[src/rtl/qdma_h2c_adapter.sv]
// QDMA H2C ingress adapter: mty->tkeep, drop of empty/bad
// packets, mid-packet error marking, 2-entry skid, counters.
module qdma_h2c_adapter #(
  parameter int DATA_WIDTH = 512,
  parameter int CNT_WIDTH  = 32
) (
  input  logic                     clk,
  input  logic                     aresetn,
  input  logic [DATA_WIDTH-1:0]    s_axis_qdma_h2c_tdata,
  input  logic                     s_axis_qdma_h2c_tvalid,
  output logic                     s_axis_qdma_h2c_tready,
  input  logic                     s_axis_qdma_h2c_tlast,
  input  logic [$clog2(DATA_WIDTH/8)-1:0] s_axis_qdma_h2c_tuser_mty,
  input  logic                     s_axis_qdma_h2c_tuser_err,
  input  logic                     s_axis_qdma_h2c_tuser_zero_byte,
  output logic [DATA_WIDTH-1:0]    m_axis_tdata,
  output logic [DATA_WIDTH/8-1:0]  m_axis_tkeep,
  output logic                     m_axis_tvalid,
  input  logic                     m_axis_tready,
  output logic                     m_axis_tlast,
  output logic                     m_axis_tuser_err,
  output logic [CNT_WIDTH-1:0]     pkt_cnt,
  output logic [CNT_WIDTH-1:0]     drop_cnt
);

  localparam int KW = DATA_WIDTH / 8;

  typedef struct packed {
    logic [DATA_WIDTH-1:0] data;
    logic [KW-1:0]         keep;
    logic                  last;
    logic                  err;
  } beat_t;

  typedef enum logic [1:0] {
    FIRST = 2'd0,
    PASS  = 2'd1,
    DROP  = 2'd2
  } state_t;

  state_t     state;
  state_t     state_nxt;
  logic       err_flag;
  logic       rdy_en;
  logic [1:0] cnt;
  beat_t      ent0;
  beat_t      ent1;
  beat_t      wbeat;
  logic       acc;
  logic       bad;
  logic       wr;
  logic       drop_inc;
  logic       pop;

  assign bad = s_axis_qdma_h2c_tuser_zero_byte
             | s_axis_qdma_h2c_tuser_err;
  assign acc = s_axis_qdma_h2c_tvalid
             & s_axis_qdma_h2c_tready;
  assign pop = (cnt != 2'd0) & m_axis_tready;

  assign s_axis_qdma_h2c_tready =
    rdy_en & ((cnt != 2'd2) | (state == DROP));

  assign wbeat.data = s_axis_qdma_h2c_tdata;
  assign wbeat.keep = s_axis_qdma_h2c_tlast
    ? ({KW{1'b1}} >> s_axis_qdma_h2c_tuser_mty)
    : {KW{1'b1}};
  assign wbeat.last = s_axis_qdma_h2c_tlast;
  assign wbeat.err  = s_axis_qdma_h2c_tuser_err | err_flag;

  assign m_axis_tvalid    = (cnt != 2'd0);
  assign m_axis_tdata     = ent0.data;
  assign m_axis_tkeep     = ent0.keep;
  assign m_axis_tlast     = ent0.last;
  assign m_axis_tuser_err = ent0.err;

  // Input FSM state register
  always_ff @(posedge clk or negedge aresetn) begin
    if (!aresetn) state <= FIRST;
    else          state <= state_nxt;
  end

  // Input FSM next-state
  always_comb begin
    state_nxt = state;
    if (acc) begin
      unique case (state)
        FIRST: begin
          if (bad && !s_axis_qdma_h2c_tlast) state_nxt = DROP;
          else if (!bad && !s_axis_qdma_h2c_tlast) state_nxt = PASS;
          else state_nxt = FIRST;
        end
        PASS:    if (s_axis_qdma_h2c_tlast) state_nxt = FIRST;
        DROP:    if (s_axis_qdma_h2c_tlast) state_nxt = FIRST;
        default: state_nxt = FIRST;
      endcase
    end
  end

  // Input FSM outputs: buffer write and drop count strobe
  always_comb begin
    wr       = 1'b0;
    drop_inc = 1'b0;
    if (acc) begin
      unique case (state)
        FIRST: begin
          wr       = !bad;
          drop_inc = bad & s_axis_qdma_h2c_tlast;
        end
        PASS:    wr       = 1'b1;
        DROP:    drop_inc = s_axis_qdma_h2c_tlast;
        default: ;
      endcase
    end
  end

  // Sticky error across the rest of a forwarded packet
  always_ff @(posedge clk or negedge aresetn) begin
    if (!aresetn) begin
      err_flag <= 1'b0;
    end else if (acc && state == PASS) begin
      if (s_axis_qdma_h2c_tlast) err_flag <= 1'b0;
      else err_flag <= err_flag | s_axis_qdma_h2c_tuser_err;
    end
  end

  // Hold tready low until the first edge after reset release
  always_ff @(posedge clk or negedge aresetn) begin
    if (!aresetn) rdy_en <= 1'b0;
    else          rdy_en <= 1'b1;
  end

  // Two-entry skid buffer, head in ent0
  always_ff @(posedge clk or negedge aresetn) begin
    if (!aresetn) begin
      cnt  <= 2'd0;
      ent0 <= '0;
      ent1 <= '0;
    end else begin
      unique case ({wr, pop})
        2'b10: begin
          if (cnt == 2'd0) ent0 <= wbeat;
          else             ent1 <= wbeat;
          cnt <= cnt + 2'd1;
        end
        2'b01: begin
          if (cnt == 2'd2) ent0 <= ent1;
          cnt <= cnt - 2'd1;
        end
        2'b11: begin
          if (cnt == 2'd1) begin
            ent0 <= wbeat;
          end else begin
            ent0 <= ent1;
            ent1 <= wbeat;
          end
        end
        default: ;
      endcase
    end
  end

  // Frame counters
  always_ff @(posedge clk or negedge aresetn) begin
    if (!aresetn) begin
      pkt_cnt  <= '0;
      drop_cnt <= '0;
    end else begin
      if (pop && ent0.last) pkt_cnt <= pkt_cnt + CNT_WIDTH'(1);
      if (drop_inc) drop_cnt <= drop_cnt + CNT_WIDTH'(1);
    end
  end

endmodule

[config.mk]
export PLATFORM = asap7
export DESIGN_NAME = qdma_h2c_adapter
export DESIGN_NICKNAME = d
export VERILOG_FILES = /design/src/rtl/qdma_h2c_adapter.sv
export SDC_FILE = /design/constraint.sdc
export NUM_CORES = 2
export LEC_CHECK = 0
export ABC_AREA = 1
export BUFFER_PORTS_ARGS = -buffer_cell BUFx3_ASAP7_75t_R
export CAP_MARGIN = 15
export CORE_MARGIN = 1
export CORE_UTILIZATION = 35
export CORNER = BC
export DETAILED_ROUTE_END_ITERATION = 7
export SYNTH_ARGS = -nofsm -noshare
export SYNTH_HDL_FRONTEND = slang
export SYNTH_SLANG_ARGS = --single-unit
[constraint.sdc]
# times in ps, capacitances in fF
create_clock -name clk -period 530 [get_ports clk]
set_input_delay 53 -clock clk [delete_from_list [all_inputs] [get_ports clk]]
set_output_delay 53 -clock clk [all_outputs]
set_load 3 [all_outputs]
==> results.md <==
* Syn. warnings at 1
* Status: finished, violations left
* Non-filler cells, final at around 12000
* Die width at between 50 and 60 um
* Area leader, netlist: DFFASRHQNx1
* Final setup vio count at 0
* Ys async rst share at 100.0%
* Post-layout nets at approximately 11000
* Max-slew violations at 4
* Count of buffers from port buffering at 1168
* Max rail drop VDD at about 5800 uV
* Net Sw Power at approximately 7.4 mW
* #FFs+latches synth at between 1000 and 1500
* Total GRT Usage at between 10% and 20%
* Leakage at roughly 650 nW
* Highest-delay cell along the critical path: OAI21x1
* Max_cap viols at 0
* Cell Count Post-Placement at between 9000 and 10000
* Die Footprint at about 0.0029 mm2
* Final Skew at ~12 ps
* ANT nets after route at 0
* Row count at 190
* CTS Buf Count at 69
* Worst-path cell chain: INVx2 -> NAND2x1 -> AOI21x1 -> NAND2x2 -> NOR2x1 -> OAI21x1 -> BUFx6f -> BUFx3 -> AOI21x1 -> AOI21x1 -> BUFx2
* Crit path DAT at 479 ps
* PwrDens at ~15000 mW/mm2
* Syn-to-layout area delta at 36.93%
* Clock Path Buffers at 3
* Ys flop type: DFFASRHQNx1
* Y dimension of the die at between 50 and 60 um
* Global-route wire length before repair at ~41000 um
* Combinational Power Share at a little under half
* Total gr overflow at 0
* CTS sink count at around 1200
* Final GP Congestion at slightly below 0.6
* RSZ-0062 raised after global routing: false
* Synth top area cells: DFFASRHQNx1, AOI21x1, NOR2x1, AO21x1, NAND2x1
* Initial Util at 35.22%
* Worst slack, placed at 150.4 ps
* Largest net degree at the start of global routing at around 120
* Avg Inst Size Synth at 0.1386 um2
* Clock power frac at between 10% and 20%
* Top cell type's share of synthesized area at around half
* Mapped Area at 930.8 um2
* Vias in the first global route at approximately 70000
* Worst Path Required at ~600 ps
* Vias after detailed routing at roughly 76000
* DR DRC count at 0
* TritonRoute pass-1 iters at 4
* P_int at between 10 and 15 mW
* Slew HR at -0.3480%
* Setup TNS at 0 ps
* CP most frequent cell: AOI21x1
* Later-pin clock latency in the skew report at about 82 ps
* Startpoint types: register
* Syn Inst Count at about 6700
* Worst Hold Class: in -> reg
* Failing checks: slew limit
* WL/cell at roughly 2.4 um
* TritonCTS clock tree: built
* Clock Tree Root: BUFx16f
* Hold Fails Final Rpt at 0
* Core Box Area at 0.002643 mm2
* Fin crit share at between 70 and 80%
* Vias per cell at between 6 and 7
* Crit path time final at a little over 400 ps
* Share of cells above drive strength 1 at about a third
* Kind of critical path: reg -> reg
* Share of the yosys chip area belonging to registers at about half
* Final WL at approximately 28000 um
* CTS H-tree depth at 3
* Initial drt markers at between 1000 and 1500
* Slowest cell delay on critical path at 77 ps
* CP max FO at 33
* Post-synth cell types at 28
* FMAX at 2.412 GHz
* Setup crit end kind: register
* Overall power at roughly 20 mW
* Worst Max-Slew Pin Slew at 321.1 ps
* Worst-path clk slew at about 14 ps
* DP HPWL at around 20000 um
* # diodes at 0
* Seq pwr share at about a third
* Post-route setup slack at between 100 and 150 ps
* Post-Route Hold Slack at between 8 and 9 ps
* Sw Ratio at between 30% and 40%
* Top Ports at between 1000 and 1500
## worst paths after layout
path	from	to	slack, ps	cells after the start
min in group asynchronous	aresetn	ent1[308]$_DFFE_PN0P_	25	3
min reg2reg	ent1[514]$_DFFE_PN0P_	m_axis_tdata[448]$_DFFE_PN0P_	43	3
max in group asynchronous	aresetn	m_axis_tdata[32]$_DFFE_PN0P_	353	4
max reg2reg	state[1]$_DFFE_PN0P_	m_axis_tdata[139]$_DFFE_PN0P_	115	11
min	s_axis_qdma_h2c_tdata[496]	m_axis_tdata[496]$_DFFE_PN0P_	9	4
max	state[1]$_DFFE_PN0P_	m_axis_tdata[139]$_DFFE_PN0P_	115	11
## metal layers
layer  vias to the layer above  routed length [um]  track usage (%)
M1                       27710                   -                -
M4                         905                3541            4.296
M3                        5006               13600            23.34
M2                       42110                9571            25.58
M5                          10                1227            2.999
M6                           2                   0                0
M7                           -                   4                0
## power groups by stage
stage	clock (mW)	combinational [mW]	sequential (mW)
finish	3.41	9.37	6.89
global route	3.54	9.79	6.97
detailed placement	0	8.28	6.97
floorplan	0	6.07	6.89
global placement	0	8.22	6.96
CTS	3.44	9.33	6.89
## critical path: cells and delay by family (launching register included)
| kind | cells | cell delay (ps) |
|---|---|---|
| AOI/OAI and AO/OA | 4 | 124 |
| DFF | 1 | 52 |
| and+or+nand+nor | 3 | 50 |
| buffers and inverters | 4 | 107 |
## synthesized netlist by cell type (28+ instances only)
master	instances
DFFASRHQNx1	1226
BUFx4f	29
BUFx2	244
XOR2x2	50
AOI21x1	1135
INVx1	1212
AO21x1	623
OAI21x1	42
OR2x2	47
NOR2x1	1230
NAND2x1	613
AND3x1	28
AND2x2	41
BUFx3	113
## kinds of logic (layout without fill, tap and decap cells)
| family | count (synthesis) | count (layout) | synth area share, % |
|---|---|---|---|
| AOI/OAI and AO/OA | 1827 | 1827 | 20.90 |
| and+or+nand+nor | 2006 | 2006 | 19.14 |
| buffers and inverters | 1608 | 4650 | 9.158 |
| other | 1 | 1227 | 0.004699 |
| xor gates and xnor gates | 50 | 50 | 0.8615 |
| DFF | 1226 | 1226 | 49.93 |
## what timing repair did
action	4_1_cts	5_1_grt
hold buffers	1920	49
endpoints found under the hold margin	1146	52
setup buffers	0	0
endpoints found under the setup margin	0	0
## through the flow
step | util, % | cell area [um2]
global placement | 41.28 | 1091
finish | 48.23 | 1275
CTS | 48.08 | 1271
global route | 48.23 | 1275
detailed placement | 41.28 | 1091
floorplan | - | 984.5
## sequential cells by signal (all words and copies together) (netlist names), 2 cells and up
signal        count
pkt_cnt          32
drop_cnt         32
m_axis_tkeep     64
ent1            578
m_axis_tdata    512
cnt               2
state             2
## layout make-up
type / instances / area, um2
Fill cell: 13150 / 1368
Sequential cell: 1226 / 464.8
Multi-Input combinational cell: 3883 / 380.9
Timing Repair Buffer: 3311 / 265.8
Tie cell: 1227 / 53.67
Inverter: 1214 / 53.13
Clock buffer: 105 / 36.22
Tap cell: 572 / 16.68
Clock inverter: 20 / 3.499
## cell usage in the layout, fill, tap and decap left out, types with 22 or more instances in the layout
cell type,synthesis,layout
OAI21x1,42,42
OA21x2,26,26
NAND3x1,22,22
DFFASRHQNx1,1226,1226
INVx1,1212,1212
AND2x2,41,41
AND3x1,28,28
BUFx6f,5,63
BUFx24,0,65
OR2x2,47,47
AOI21x1,1135,1135
TIEHIx1,1,1227
AO21x1,623,623
BUFx3,113,1275
NAND2x1,613,613
BUFx2,244,1976
XOR2x2,50,50
NOR2x1,1230,1229
No activity file was read; power rests on OpenSTA's default activity.
